`src/rtl/access_pkg.sv`:
```
// Shared constants for the access entry sequencer: keypad codes, LCD message
// selects and FSM state encodings.
package access_pkg;

    localparam logic [3:0] KEY_ENTER = 4'hA;
    localparam logic [3:0] KEY_CLEAR = 4'hB;

    localparam logic [1:0] MSG_USER     = 2'b00;
    localparam logic [1:0] MSG_KEY      = 2'b01;
    localparam logic [1:0] MSG_OPEN     = 2'b10;
    localparam logic [1:0] MSG_INTRUDER = 2'b11;

    localparam logic [2:0] S_USER    = 3'd0;
    localparam logic [2:0] S_KEY     = 3'd1;
    localparam logic [2:0] S_CHECK_U = 3'd2;
    localparam logic [2:0] S_CHECK_K = 3'd3;
    localparam logic [2:0] S_OPEN    = 3'd4;
    localparam logic [2:0] S_LOCK    = 3'd5;

    function automatic logic is_digit(input logic [3:0] code);
        return code <= 4'd9;
    endfunction

endpackage

```
`src/rtl/digit_accumulator.sv`:
```
// Decimal digit accumulator: shifts keypad digits into a binary value and
// counts them, saturating at NUM_DIGITS.
module digit_accumulator #(
    parameter int W          = 14,
    parameter int NUM_DIGITS = 4
) (
    input  logic         clk,
    input  logic         reset,
    input  logic         digit_valid,
    input  logic [3:0]   digit,
    input  logic         clear,
    input  logic         load_zero,
    output logic [W-1:0] value,
    output logic [2:0]   count
);

    // Widened by 4 bits so value*10+digit cannot wrap before truncation.
    logic [W+3:0] wide;
    logic [3:0]   wide_unused_hi;
    logic [W-1:0] value_n;

    assign wide = {4'b0, value} * (W+4)'(10) + {{W{1'b0}}, digit};
    assign {wide_unused_hi, value_n} = wide;

    always_ff @(posedge clk) begin
        if (reset) begin
            value <= '0;
            count <= '0;
        end else if (clear || load_zero) begin
            value <= '0;
            count <= '0;
        end else if (digit_valid && count < 3'(NUM_DIGITS)) begin
            value <= value_n;
            count <= count + 3'd1;
        end
    end

endmodule

```
`src/rtl/access_entry_fsm.sv`:
```
// Password-entry sequencer feeding the LCD1602 controller: user ID, then key,
// then timed OPEN. Define ACCESS_LOCKOUT_EN to add the fail counter and S_LOCK.
module access_entry_fsm
    import access_pkg::*;
#(
    parameter int MAX_NUM_PASS = 9999,
    parameter int USER_ID      = 1234,
    parameter int PASSWORD     = 4321,
    parameter int NUM_DIGITS   = 4,
    parameter int OPEN_CYCLES  = 150_000_000,
    parameter int LOCK_CYCLES  = 500_000_000,
    parameter int MAX_FAILS    = 3,
    parameter int CHG_HOLD     = 1_600_000,
    localparam int W           = $clog2(MAX_NUM_PASS)
) (
    input  logic         clk,
    input  logic         reset,
    input  logic         key_valid,
    input  logic [3:0]   key_code,
    output logic [1:0]   sel_msg,
    output logic         message_change,
    output logic [W-1:0] data_out,
    output logic [2:0]   digit_cnt,
    output logic         door_open
);

    logic [2:0]  state, state_n;
    logic [1:0]  sel_n;
    logic        door_n;
    logic        msg_wr;
    logic [31:0] timer, timer_n;
    logic [31:0] chg_cnt;

    logic in_entry, key_digit, key_clear, load_zero, entry_full;

    assign in_entry   = (state == S_USER) || (state == S_KEY);
    assign key_digit  = key_valid && in_entry && is_digit(key_code);
    assign key_clear  = key_valid && in_entry && (key_code == KEY_CLEAR);
    assign load_zero  = (state == S_CHECK_U) || (state == S_CHECK_K);
    assign entry_full = !(digit_cnt < 3'(NUM_DIGITS));

    digit_accumulator #(.W(W), .NUM_DIGITS(NUM_DIGITS)) u_acc (
        .clk        (clk),
        .reset      (reset),
        .digit_valid(key_digit),
        .digit      (key_code),
        .clear      (key_clear),
        .load_zero  (load_zero),
        .value      (data_out),
        .count      (digit_cnt)
    );

`ifdef ACCESS_LOCKOUT_EN
    localparam int FW = $clog2(MAX_FAILS + 1);
    logic [FW-1:0] fail_cnt, fail_n, fail_inc;
    assign fail_inc = fail_cnt + FW'(1);
`else
    logic lockout_unused;
    assign lockout_unused = ^{32'(LOCK_CYCLES), 32'(MAX_FAILS)};
`endif

    always_comb begin
        state_n = state;
        sel_n   = sel_msg;
        door_n  = door_open;
        timer_n = timer;
        msg_wr  = 1'b0;
`ifdef ACCESS_LOCKOUT_EN
        fail_n  = fail_cnt;
`endif
        case (state)
            S_USER, S_KEY: begin
                if (key_valid && key_code == KEY_ENTER && entry_full)
                    state_n = (state == S_USER) ? S_CHECK_U : S_CHECK_K;
            end
            S_CHECK_U: begin
                msg_wr = 1'b1;
                if (data_out == W'(USER_ID)) begin
                    state_n = S_KEY;
                    sel_n   = MSG_KEY;
                end else begin
                    state_n = S_USER;
                    sel_n   = MSG_USER;
                end
            end
            S_CHECK_K: begin
                msg_wr = 1'b1;
                if (data_out == W'(PASSWORD)) begin
                    state_n = S_OPEN;
                    sel_n   = MSG_OPEN;
                    door_n  = 1'b1;
                    timer_n = 32'(OPEN_CYCLES - 1);
`ifdef ACCESS_LOCKOUT_EN
                    fail_n  = '0;
                end else if (fail_inc == FW'(MAX_FAILS)) begin
                    state_n = S_LOCK;
                    sel_n   = MSG_INTRUDER;
                    timer_n = 32'(LOCK_CYCLES - 1);
                    fail_n  = fail_inc;
                end else begin
                    state_n = S_KEY;
                    sel_n   = MSG_KEY;
                    fail_n  = fail_inc;
                end
`else
                end else begin
                    state_n = S_KEY;
                    sel_n   = MSG_KEY;
                end
`endif
            end
            S_OPEN: begin
                if (timer == '0) begin
                    state_n = S_USER;
                    sel_n   = MSG_USER;
                    door_n  = 1'b0;
                    msg_wr  = 1'b1;
                end else begin
                    timer_n = timer - 32'd1;
                end
            end
`ifdef ACCESS_LOCKOUT_EN
            S_LOCK: begin
                if (timer == '0) begin
                    state_n = S_USER;
                    sel_n   = MSG_USER;
                    fail_n  = '0;
                    msg_wr  = 1'b1;
                end else begin
                    timer_n = timer - 32'd1;
                end
            end
`endif
            default: state_n = S_USER;
        endcase
    end

    always_ff @(posedge clk) begin
        if (reset) begin
            state          <= S_USER;
            sel_msg        <= MSG_USER;
            door_open      <= 1'b0;
            timer          <= '0;
            message_change <= 1'b0;
            chg_cnt        <= '0;
`ifdef ACCESS_LOCKOUT_EN
            fail_cnt       <= '0;
`endif
        end else begin
            state     <= state_n;
            sel_msg   <= sel_n;
            door_open <= door_n;
            timer     <= timer_n;
`ifdef ACCESS_LOCKOUT_EN
            fail_cnt  <= fail_n;
`endif
            // Any new message restarts the hold so the LCD sees a full enable period.
            if (msg_wr) begin
                message_change <= 1'b1;
                chg_cnt        <= 32'(CHG_HOLD - 1);
            end else if (chg_cnt != '0) begin
                chg_cnt <= chg_cnt - 32'd1;
            end else begin
                message_change <= 1'b0;
            end
        end
    end

endmodule

```
`config.mk`:
```
export PLATFORM = asap7
export DESIGN_NAME = access_entry_fsm
export DESIGN_NICKNAME = d
export VERILOG_FILES = /design/src/rtl/access_pkg.sv /design/src/rtl/digit_accumulator.sv /design/src/rtl/access_entry_fsm.sv
export SDC_FILE = /design/constraint.sdc
export NUM_CORES = 1
export LEC_CHECK = 0
export BUFFER_PORTS_ARGS = -buffer_cell BUFx4_ASAP7_75t_R
export CORE_ASPECT_RATIO = 1.1
export CORE_MARGIN = 1.2
export CORE_UTILIZATION = 25
export CORNER = TC
export DETAILED_ROUTE_END_ITERATION = 10
export PLACE_DENSITY = 0.48
export SLEW_MARGIN = 20
export SYNTH_ARGS = -nofsm -noshare
export SYNTH_HDL_FRONTEND = slang
export SYNTH_SLANG_ARGS = --single-unit
```
`constraint.sdc`:
```
# times in ps, capacitances in fF
create_clock -name clk -period 1250 [get_ports clk]
set_input_delay 187.5 -clock clk [delete_from_list [all_inputs] [get_ports clk]]
set_output_delay 187.5 -clock clk [all_outputs]
set_load 1 [all_outputs]
```
==> results of run 1 <==
==> state kept, by name (all words and copies together), names as in the netlist <==
register,flops
chg_cnt,32
timer,32
u_acc.value,14
state,3
u_acc.count,3
sel_msg,2
door_open,1
message_change,1
==> critical path: cells and delay by family (launching register included) <==
kind / cells / cell delay [ps]
flip-flops: 1 / 96
adder cells (fa/ha/maj): 1 / 36
AND/OR/NAND/NOR: 6 / 168
XOR/XNOR: 4 / 161
AO/OA/AOI/OAI: 2 / 57
==> power breakdown <==
group,internal [W],switching (W)
logic,0.0000879,0.0000582
clock network,0.0000330,0.0000297
registers,0.000111,0.0000195
==> Yosys cell counts <==
library cell / number
AND2x2: 31
NAND2x1: 33
OR2x4: 1
AO222x2: 1
XNOR2x2: 33
OA22x2: 1
AND4x2: 5
OAI21x1: 11
FAx1: 3
AO32x1: 2
AND3x1: 45
OR5x1: 2
NOR2x2: 1
BUFx2: 27
OA21x2: 40
AOI21x1: 28
AOI211x1: 3
AO22x1: 2
AO21x1: 44
OA31x2: 1
AND2x4: 4
XOR2x2: 18
AND5x1: 6
AND4x1: 19
NOR2x1: 23
AND3x4: 5
DFFHQNx1: 88
INVx1: 49
OR2x2: 9
AO221x1: 5
XNOR2x1: 6
NAND2x2: 2
NAND3x1: 2
AND5x2: 1
BUFx3: 4
INVx2: 3
BUFx6f: 4
OR3x1: 23
AND3x2: 4
MAJx2: 3
OA211x2: 28
OR4x1: 10
==> per-stage QoR <==
step | hold slack (ps) | std cells | instance area, µm² | power, W
after floorplan | 57.81 | 630 | 81.15 | 0.0002685
after global placement | 60.74 | 761 | 85.12 | 0.0002816
after detailed placement | 60.35 | 761 | 85.12 | 0.0002808
after CTS | 60.55 | 777 | 87.35 | 0.0003418
after global routing | 63.53 | 777 | 87.35 | 0.0003514
final | 60.23 | 777 | 87.35 | 0.0003399
==> cell type report <==
| cell class | instances | area [µm²] |
|---|---|---|
| well taps | 138 | 4.024 |
| inverters | 52 | 2.318 |
| fillers | 1416 | 231.6 |
| clock buffers | 14 | 2.085 |
| flip-flops and latches | 88 | 25.66 |
| clock inverters | 2 | 0.1458 |
| multi-input cells | 455 | 50.27 |
| repair buffers | 28 | 2.843 |
==> final timing paths <==
path | from | to | slack (ps) | cells past startpoint
max | u_acc.value[3] | u_acc.value[13] | 717 | 13
min | chg_cnt[31] | chg_cnt[31] | 60 | 2
max reg2reg | u_acc.value[3] | u_acc.value[13] | 717 | 13
min reg2reg | chg_cnt[31] | chg_cnt[31] | 60 | 2
==> cell families (layout without fill, tap and decap cells) <==
| group | Yosys count | count (layout) | share of synthesized area [%] |
|---|---|---|---|
| adder cells (fa/ha/maj) | 6 | 6 | 1.240 |
| AND/OR/NAND/NOR | 226 | 226 | 27.11 |
| buffers and inverters | 87 | 96 | 6.432 |
| flip-flops | 88 | 88 | 31.62 |
| XOR/XNOR | 57 | 57 | 11.37 |
| AO/OA/AOI/OAI | 166 | 166 | 22.22 |
==> per-layer routing <==
layer | global-route usage [%] | wire, µm | vias to the layer above | part of all wire (%)
M5 | 0.8773 | 18 | 0 | 1.2
M7 | 0 | 0 | - | 0
M3 | 9.173 | 763 | 138 | 49
M6 | 0 | 0 | 0 | 0
M1 | - | - | 2194 | -
M4 | 1.297 | 65 | 14 | 4.2
M2 | 10.90 | 711 | 2993 | 46
==> cells in the final DEF, fill, tap and decap left out, types with 3 or more instances in the layout <==
cell and n:
OR3x1 23, AO221x1 5, XNOR2x1 6, AOI21x1 28
INVx1 49, AND2x4 4, BUFx4 36, AND4x1 19
OR2x2 9, AO21x1 44, OA21x2 40, AND4x2 5
AND3x1 45, AND2x2 31, AND3x4 5, FAx1 3
NAND2x1 33, AND3x2 4, AOI211x1 3, INVx2 3
AND5x1 6, OR4x1 10, MAJx2 3, OA211x2 28
XOR2x2 18, BUFx10 3, NOR2x1 23, DFFHQNx1 88
OAI21x1 11, XNOR2x2 33
==> flow_metrics.py, run 1 <==
metrics = {
    "timing": {
        "period_share_pct": 42.63,
        "slew_headroom_pct": 34.13,
        "setup_viol": 0,
        "skew_ps": 5.096,
        "fin_ws_ps": 717.1,
        "period_minus_slack_ps": 532.9,
        "drv_slew": 0,
        "hold_viol": 0,
        "final.setup.tns_ps": 0,
        "tightest_slew_ps": 210.8,
        "rsz0062_at_grt": "false",
        "fmax_ghz": 1.877,
    },
    "synth": {
        "ys_seq_area_share_pct": 31.62,
        "synth_top_area_share_pct": 31.62,
        "avgSynthCellArea_um2": 0.1288,
        "synth.area.top_cells": "DFFHQNx1, XNOR2x2, OA21x2",
        "synth.net_count": 640,
        "yosys.area.top_type": "DFFHQNx1",
        "synth_cell_types": 42,
        "synth.cell_area_um2": 81.15,
        "yosys_warnings": 1,
        "ys_seq_elements": 88,
        "synthCells": 630,
    },
    "finish": {
        "area_growth_pct": 7.636,
        "drive_above_1_share_pct": 36.78,
        "diodes": 0,
        "utilization_pct": 27.39,
        "final_nets": 644,
    },
    "power": {
        "power_density_nw_per_um2": 3891,
        "max-vdd-ir-drop_mv": 1.123,
        "p_leak_nw": 84.70,
    },
    "min_path": {
        "hold_path_class": "flip-flop to flip-flop",
    },
    "placed_design": {
        "place.gp.congestion": 0.5242,
        "port_buffers": 27,
        "hpwl_um": 1095,
        "place_ws_ps": 707.1,
    },
    "grt": {
        "grt_pass1_vias": 5062,
        "grt_max_degree": 25,
        "grt_first_pass_wirelength_um": 2519,
        "grt-ovfl-total": 0,
        "grt_use_total_pct": 4.586,
    },
    "clock_tree": {
        "clock_path_buffers": 2,
        "postCtsSetupRepairBufs": 0,
        "cts-root-buf": "BUFx4",
        "cts.clk_slew.worst_paths_ps": 28,
        "cts_buffers": 9,
        "post_cts_resized": 0,
        "htreeDepth": 3,
        "cts_tree": "built",
        "clock-sinks": 88,
        "cts_hold_buf": 0,
        "insertion_delay_ps": 66,
    },
    "routing": {
        "drtIter0Drc": 86,
        "ant_nets": 0,
        "vias": 5339,
        "wl_um": 1559,
        "drc": 0,
        "drtPass1Iterations": 3,
        "vias_per_cell": 6.871,
        "wl_per_cell_um": 2.006,
    },
    "critical_path": {
        "max_stage_delay_ps": 96,
        "start_kind": "flip-flop",
        "path_cells": "XOR2x2 > AND2x2 > FAx1 > XOR2x2 > XNOR2x2 > XNOR2x1 > OR3x1 > OR2x2 > NOR2x2 > AND3x4 > AO32x1 > AND3x1 > OA31x2",
        "crit_type": "flip-flop to flip-flop",
        "cp.required_ps": 1304,
        "crit_fanout": 12,
        "slowest_stage": "DFFHQNx1",
        "worstPathArrival_ps": 587,
        "critical_path.most_common_cell": "XOR2x2",
        "cp-end-kind": "flip-flop",
    },
    "run": {
        "drv_cap": 0,
    },
    "floorplanning": {
        "die_area_um2": 416.9,
        "fp.dieW_um": 19.58,
        "coreArea_um2": 318.9,
        "initial_utilization_pct": 25.45,
        "num_io_pins": 28,
        "placementRows": 69,
        "dieHeight_um": 21.30,
    },
    "outcome": {
        "outcome": "finished clean",
    },
}
No activity file was read; power rests on OpenSTA's default activity.
==> run 2: changes to the inputs <==
--- a/config.mk
+++ b/config.mk
@@ -5,13 +5,14 @@
 export SDC_FILE = /design/constraint.sdc
 export NUM_CORES = 1
 export LEC_CHECK = 0
+export ABC_AREA = 1
 export BUFFER_PORTS_ARGS = -buffer_cell BUFx4_ASAP7_75t_R
 export CORE_ASPECT_RATIO = 1.1
 export CORE_MARGIN = 1.2
 export CORE_UTILIZATION = 25
 export CORNER = TC
 export DETAILED_ROUTE_END_ITERATION = 10
-export PLACE_DENSITY = 0.48
+export PLACE_DENSITY = 0.47
 export SLEW_MARGIN = 20
 export SYNTH_ARGS = -nofsm -noshare
 export SYNTH_HDL_FRONTEND = slang
==> constraint.sdc (replaced) <==
# times in ps, capacitances in fF
create_clock -name clk -period 545 [get_ports clk]
set_input_delay 81.75 -clock clk [delete_from_list [all_inputs] [get_ports clk]]
set_output_delay 81.75 -clock clk [all_outputs]
set_load 1 [all_outputs]
==> run 2 against run 1 <==
Wire length grew 5.4%. Sequential power grew 120%. Cell count is 17% higher. Synthesized cell count is 18% higher. Clock skew rose by 0.50 ps. Register-to-register slack worse by 610 ps. Maximum frequency rose by 23%. Power grew 130%. Cell area grew 12%. First-iteration DRC count fell by 4.7%. Sequential share of layout area fell by 3.3 points. Critical path depth down 1. Critical endpoint is now u_acc.value[11]. Largest power group unchanged. Highest routed layer unchanged.
==> flow_metrics.py, run 2 <==
metrics = {
    "routing": {
        "m2Wirelength_um": 787,
        "drtPass1Iterations": 3,
        "drtIter0Drc": 82,
        "route.m3.wl_um": 775,
        "vias": 5684,
        "dr.max_layer_used": "M5",
        "ant_nets": 0,
        "wl_per_cell_um": 1.802,
        "wl_um": 1643,
        "wl_m4_um": 60,
        "drc": 0,
        "vias_per_cell": 6.232,
    },
    "critical_path": {
        "slowest_stage": "DFFHQNx1",
        "worstPathArrival_ps": 492,
        "start_kind": "flip-flop",
        "critical_path.most_common_cell": "NOR2x1",
        "cp-end-kind": "flip-flop",
        "path_cells": "NOR2x1 > INVx1 > NOR2x1 > FAx1 > INVx1 > NAND3x1 > NOR2x1 > OAI21x1 > NOR2x1 > NAND3x1 > XOR2x2 > OA21x2",
        "max_stage_delay_ps": 89,
        "crit_type": "flip-flop to flip-flop",
        "crit_fanout": 7,
        "cp.required_ps": 603,
        "ff2ff_path_depth": 12,
    },
    "clock_tree": {
        "cts_buffers": 9,
        "cts.clk_slew.worst_paths_ps": 31,
        "postCtsSetupRepairBufs": 0,
        "cts_tree": "built",
        "cts-root-buf": "BUFx4",
        "clock-sinks": 88,
        "clock_path_buffers": 2,
        "cts_hold_buf": 0,
        "post_cts_resized": 0,
        "htreeDepth": 3,
        "insertion_delay_ps": 67,
    },
    "synth": {
        "synthTopCellsByCount": "NAND2x1, INVx1, DFFHQNx1, AOI21x1, NOR2x1",
        "avgSynthCellArea_um2": 0.1223,
        "ys_seq_area_share_pct": 28.17,
        "synth_cell_types": 38,
        "synth_top_area_share_pct": 28.17,
        "synthArstFlopShare_pct": 0,
        "yosys_warnings": 1,
        "synthCells": 745,
        "synth_ff_type": "DFFHQNx1",
        "synth.cell_area_um2": 91.08,
        "synth.area.top_cells": "DFFHQNx1, NAND2x1, AOI21x1",
        "synth_most_common_cell": "NAND2x1",
        "ys_seq_elements": 88,
        "yosys.area.top_type": "DFFHQNx1",
        "synth.net_count": 755,
    },
    "grt": {
        "grt_first_pass_wirelength_um": 2716,
        "grt_max_degree": 46,
        "grt_pass1_vias": 5548,
        "grt_use_total_pct": 4.463,
        "grt-ovfl-total": 0,
    },
    "power": {
        "power_density_nw_per_um2": 7949,
        "max-vdd-ir-drop_mv": 2.396,
        "p_leak_nw": 90.83,
    },
    "floorplanning": {
        "placementRows": 73,
        "num_io_pins": 28,
        "fp.dieW_um": 20.60,
        "die_area_um2": 461.8,
        "initial_utilization_pct": 25.47,
        "dieHeight_um": 22.42,
        "coreArea_um2": 357.6,
    },
    "finish": {
        "drive_above_1_share_pct": 24.02,
        "top_regs": "chg_cnt: 32 flops, timer: 32 flops, u_acc.value: 14 flops",
        "diodes": 0,
        "final_common_cell": "NAND2x1",
        "area_growth_pct": 7.860,
        "final_design_area_no_fill_um2": 98.24,
        "final_cell_mix": "NAND2x1, INVx1, DFFHQNx1",
        "final_nets": 771,
    },
    "timing": {
        "fmax_ghz": 2.301,
        "skew_ps": 5.595,
        "period_minus_slack_ps": 434.6,
        "period_share_pct": 79.74,
        "hold_viol": 0,
        "drv_slew": 0,
        "tightest_slew_ps": 198.7,
        "final.setup.tns_ps": 0,
        "slew_headroom_pct": 37.89,
        "setup_viol": 0,
        "rsz0062_at_grt": "false",
    },
    "min_path": {
        "holdPathStages": 2,
        "hold_path_class": "input port to flip-flop",
    },
    "placed_design": {
        "place.gp.congestion": 0.5225,
        "hpwl_um": 1233,
        "place_area_um2": 96.10,
        "port_buffers": 27,
    },
    "run": {
        "drv_cap": 0,
    },
    "outcome": {
        "outcome": "finished clean",
    },
}
-- run 2: changes by cell type after synthesis, sizes merged, moves of 13 or more --
cell	change
OR3	-16
AO21	-17
INV	+51
NOR2	+38
NAND3	+13
XOR2	+28
AOI21	+41
NAND2	+77
OAI21	+23
AND3	-23
XNOR2	-23
NOR3	+13
OA211	-26
-- run 2: final timing paths --
check	startpoint	end	slack (ps)
max	u_acc.value[2]	u_acc.value[11]	110
min reg2reg	sel_msg[0]	sel_msg[0]	53
min	key_code[0]	u_acc.value[0]	43
max reg2reg	u_acc.value[2]	u_acc.value[11]	110
-- run 2: stage by stage --
step / utilization [%] / total power, W / instances / worst slack [ps] / hold slack (ps)
after global placement: 26.87 / 0.0006609 / 896 / 110.5 / 54.98
after global routing: 27.47 / 0.0008130 / 912 / 88.32 / 37.30
final: 27.47 / 0.0007809 / 912 / 110.4 / 42.54
after CTS: 27.47 / 0.0007882 / 912 / 109.3 / 39.64
after detailed placement: 26.87 / 0.0006612 / 896 / 107.3 / 54.78
after floorplan: - / 0.0006277 / 745 / 153.2 / 50.27
-- run 2: per-layer routing --
| layer | track usage [%] | vias to the layer above |
|---|---|---|
| M1 | - | 2426 |
| M2 | 11.07 | 3139 |
| M3 | 8.662 | 100 |
| M4 | 1.071 | 19 |
| M5 | 0.8586 | 0 |
| M6 | 0 | 0 |
| M7 | 0 | - |
-- run 2: power by group --
part | switching (W) | internal (W) | total [W]
logic | 0.000181 | 0.000186 | 0.000367
clock network | 0.0000733 | 0.0000576 | 0.000131
registers | 0.0000338 | 0.000249 | 0.000283
total | 0.000288 | 0.000492 | 0.000781
-- run 2: cells by family after synthesis --
group / Yosys count / share of synthesized area (%)
and+or+nand+nor: 292 / 31.89
AOI/OAI and AO/OA: 165 / 20.09
buffers and inverters: 134 / 8.100
DFF: 88 / 28.17
xor gates and xnor gates: 62 / 10.93
adders and majority gates: 4 / 0.8164
-- run 2: layout make-up --
class | count | area (µm²)
clock buffer | 12 | 1.545
clock inverter | 4 | 0.5978
fill | 1644 | 259.4
inverter | 103 | 4.534
multi-input combinational | 523 | 58.04
sequential | 88 | 25.66
tap | 146 | 4.257
timing repair buffer | 36 | 3.601
-- run 2: worst max-delay path: cells and delay by family (launching register included) --
| family | cells | cell delay (ps) |
|---|---|---|
| xor+xnor | 1 | 40 |
| simple gates | 6 | 140 |
| buf+inv | 2 | 48 |
| fa+ha+maj | 1 | 64 |
| flops | 1 | 89 |
| compound gates | 2 | 40 |
==> run 3: changes to the inputs <==
--- a/config.mk
+++ b/config.mk
@@ -12,7 +12,7 @@
 export CORE_UTILIZATION = 25
 export CORNER = TC
 export DETAILED_ROUTE_END_ITERATION = 10
-export PLACE_DENSITY = 0.47
+export PLACE_DENSITY = 0.49
 export SLEW_MARGIN = 20
 export SYNTH_ARGS = -nofsm -noshare
 export SYNTH_HDL_FRONTEND = slang
==> constraint.sdc (replaced) <==
# times in ps, capacitances in fF
create_clock -name clk -period 370 [get_ports clk]
set_input_delay 55.5 -clock clk [delete_from_list [all_inputs] [get_ports clk]]
set_output_delay 55.5 -clock clk [all_outputs]
set_load 1 [all_outputs]
==> run 3 against run 2 <==
The flow now finishes with violations (negative setup slack). Sequential power grew 46%. Hold slack lost 28 ps. Wire length grew 2.7%. Maximum frequency grew 15%. Power grew 53%. Clock-buffer cell count shrank 2. First-iteration DRC count shrank 51%. Largest power group unchanged.
==> flow_metrics.py, run 3 (same netlist as run 2, synthesis figures left out) <==
metrics = {
    "timing": {
        "hold_viol": 0,
        "period_minus_slack_ps": 377.8,
        "fin_ws_ps": -7.758,
        "tightest_slew_ps": 135.3,
        "slew_headroom_pct": 57.72,
        "skew_ps": 6.953,
        "drv_slew": 0,
        "period_share_pct": 102.1,
        "rsz0062_at_grt": "true",
        "fmax_ghz": 2.647,
        "worst_hold_slack_ps": 14.99,
        "setup_viol": 2,
    },
    "clock_tree": {
        "insertion_delay_ps": 70,
        "cts.clk_slew.worst_paths_ps": 33,
        "cts_tree": "built",
        "cts-root-buf": "BUFx4",
        "cts_hold_buf": 0,
        "htreeDepth": 3,
        "cts_buffers": 9,
        "clock_path_buffers": 2,
        "clock-sinks": 88,
    },
    "placed_design": {
        "place.gp.congestion": 0.5268,
        "hpwl_um": 1286,
        "place_inst": 947,
        "port_buffers": 27,
    },
    "critical_path": {
        "slowest_stage": "DFFHQNx1",
        "path_cells": "XNOR2x2 > INVx2 > FAx1 > INVx1 > NAND3x1 > NOR2x1 > OAI21x1 > NOR2x1 > NAND3x1 > INVx1 > NAND2x1 > NAND2x1 > AOI21x1",
        "crit_fanout": 5,
        "cp-end-kind": "flip-flop",
        "crit_start": "u_acc.value[2]",
        "reg2reg_from": "u_acc.value[2]",
        "ff2ff_setup_slack_ps": -8,
        "worstPathArrival_ps": 431,
        "cp.required_ps": 423,
        "max_stage_delay_ps": 71,
        "crit_type": "flip-flop to flip-flop",
        "start_kind": "flip-flop",
    },
    "floorplanning": {
        "coreArea_um2": 357.6,
        "placementRows": 73,
        "dieHeight_um": 22.42,
        "fp.dieW_um": 20.60,
        "initial_utilization_pct": 25.47,
        "num_io_pins": 28,
        "die_area_um2": 461.8,
    },
    "outcome": {
        "violations": "negative setup slack",
        "outcome": "finished with violations",
    },
    "finish": {
        "diodes": 0,
        "top_regs": "chg_cnt: 32 flops, timer: 32 flops, u_acc.value: 14 flops",
        "fillers": 1648,
        "final_nets": 832,
        "stdcell_count": 973,
        "drive_above_1_share_pct": 30.11,
        "regArea_um2": 25.66,
        "final_cell_mix": "NAND2x1, INVx1, DFFHQNx1",
        "multi_input_area_um2": 58.23,
        "area_growth_pct": 15.27,
        "final_common_cell": "NAND2x1",
        "utilization_pct": 29.36,
    },
    "routing": {
        "vias_per_cell": 6.083,
        "wl_per_cell_um": 1.735,
        "route.m3.wl_um": 830,
        "wl_m4_um": 87,
        "ant_nets": 0,
        "wl_um": 1688,
        "drc": 0,
        "m2Wirelength_um": 753,
        "drtPass1Iterations": 2,
        "vias": 5919,
        "drtIter0Drc": 40,
    },
    "grt": {
        "grt_max_degree": 32,
        "grt_pass1_vias": 5745,
        "grt_use_total_pct": 4.524,
        "grt-ovfl-total": 0,
        "grt_first_pass_wirelength_um": 2759,
    },
    "min_path": {
        "hold_path_class": "input port to flip-flop",
        "worstHoldStart": "key_code[0]",
    },
    "power": {
        "max-vdd-ir-drop_mv": 3.544,
        "p_leak_nw": 103.0,
        "power_density_nw_per_um2": 11360,
    },
    "run": {
        "drv_cap": 0,
    },
}
-- run 3: cell type report --
type,instances,area share [%]
Clock buffer,10,1.291
Inverter,103,4.347
Clock inverter,6,1.666
Sequential cell,88,24.44
Tap cell,146,4.055
Timing Repair Buffer,97,8.735
Multi-Input combinational cell,523,55.46
-- run 3: report_power, final --
group | switching [W] | internal, W
Combinational | 0.000276 | 0.000296
Clock | 0.000123 | 0.0000843
Sequential | 0.0000466 | 0.000366
-- run 3: repair_timing --
item,4_1_cts,5_1_grt
resized for setup,2,11
pin swaps,10,6
endpoints found under the setup margin,15,38
setup buffers,3,7
-- run 3: worst max-delay path, delay by kind of cell (launching register included) --
family / cells / cell delay (ps)
simple gates: 6 / 121
fa+ha+maj: 1 / 52
compound gates: 2 / 26
xor+xnor: 1 / 44
flops: 1 / 71
buf+inv: 3 / 46
-- run 3: per-layer routing --
| layer | vias up | part of all wire [%] | global-route usage (%) |
|---|---|---|---|
| M5 | 0 | 1.0 | 0.8326 |
| M4 | 11 | 5.2 | 1.353 |
| M3 | 122 | 49 | 9.163 |
| M2 | 3239 | 45 | 10.55 |
| M6 | 0 | 0 | 0 |
| M7 | - | 0 | 0 |
| M1 | 2547 | - | - |
-- run 3: final timing paths --
check | to | cells past startpoint
worst max-delay path | u_acc.value[12] | 13
worst min-delay path | u_acc.value[0] | 2
worst max register to register | u_acc.value[12] | 13
worst min register to register | sel_msg[0] | 1
-- run 3: per-stage QoR --
stage	power, W	setup WS (ps)	instance area [µm²]	TNS, ps
after floorplan	0.0009251	-19.25	91.15	-45.96
after global placement	0.001000	-12.20	100.6	-24.27
after detailed placement	0.0009998	-15.95	100.6	-35.10
after CTS	0.001202	-13.61	104.0	-24.57
after global routing	0.001240	-27.36	105.0	-86.75
final	0.001193	-7.758	105.0	-9.080
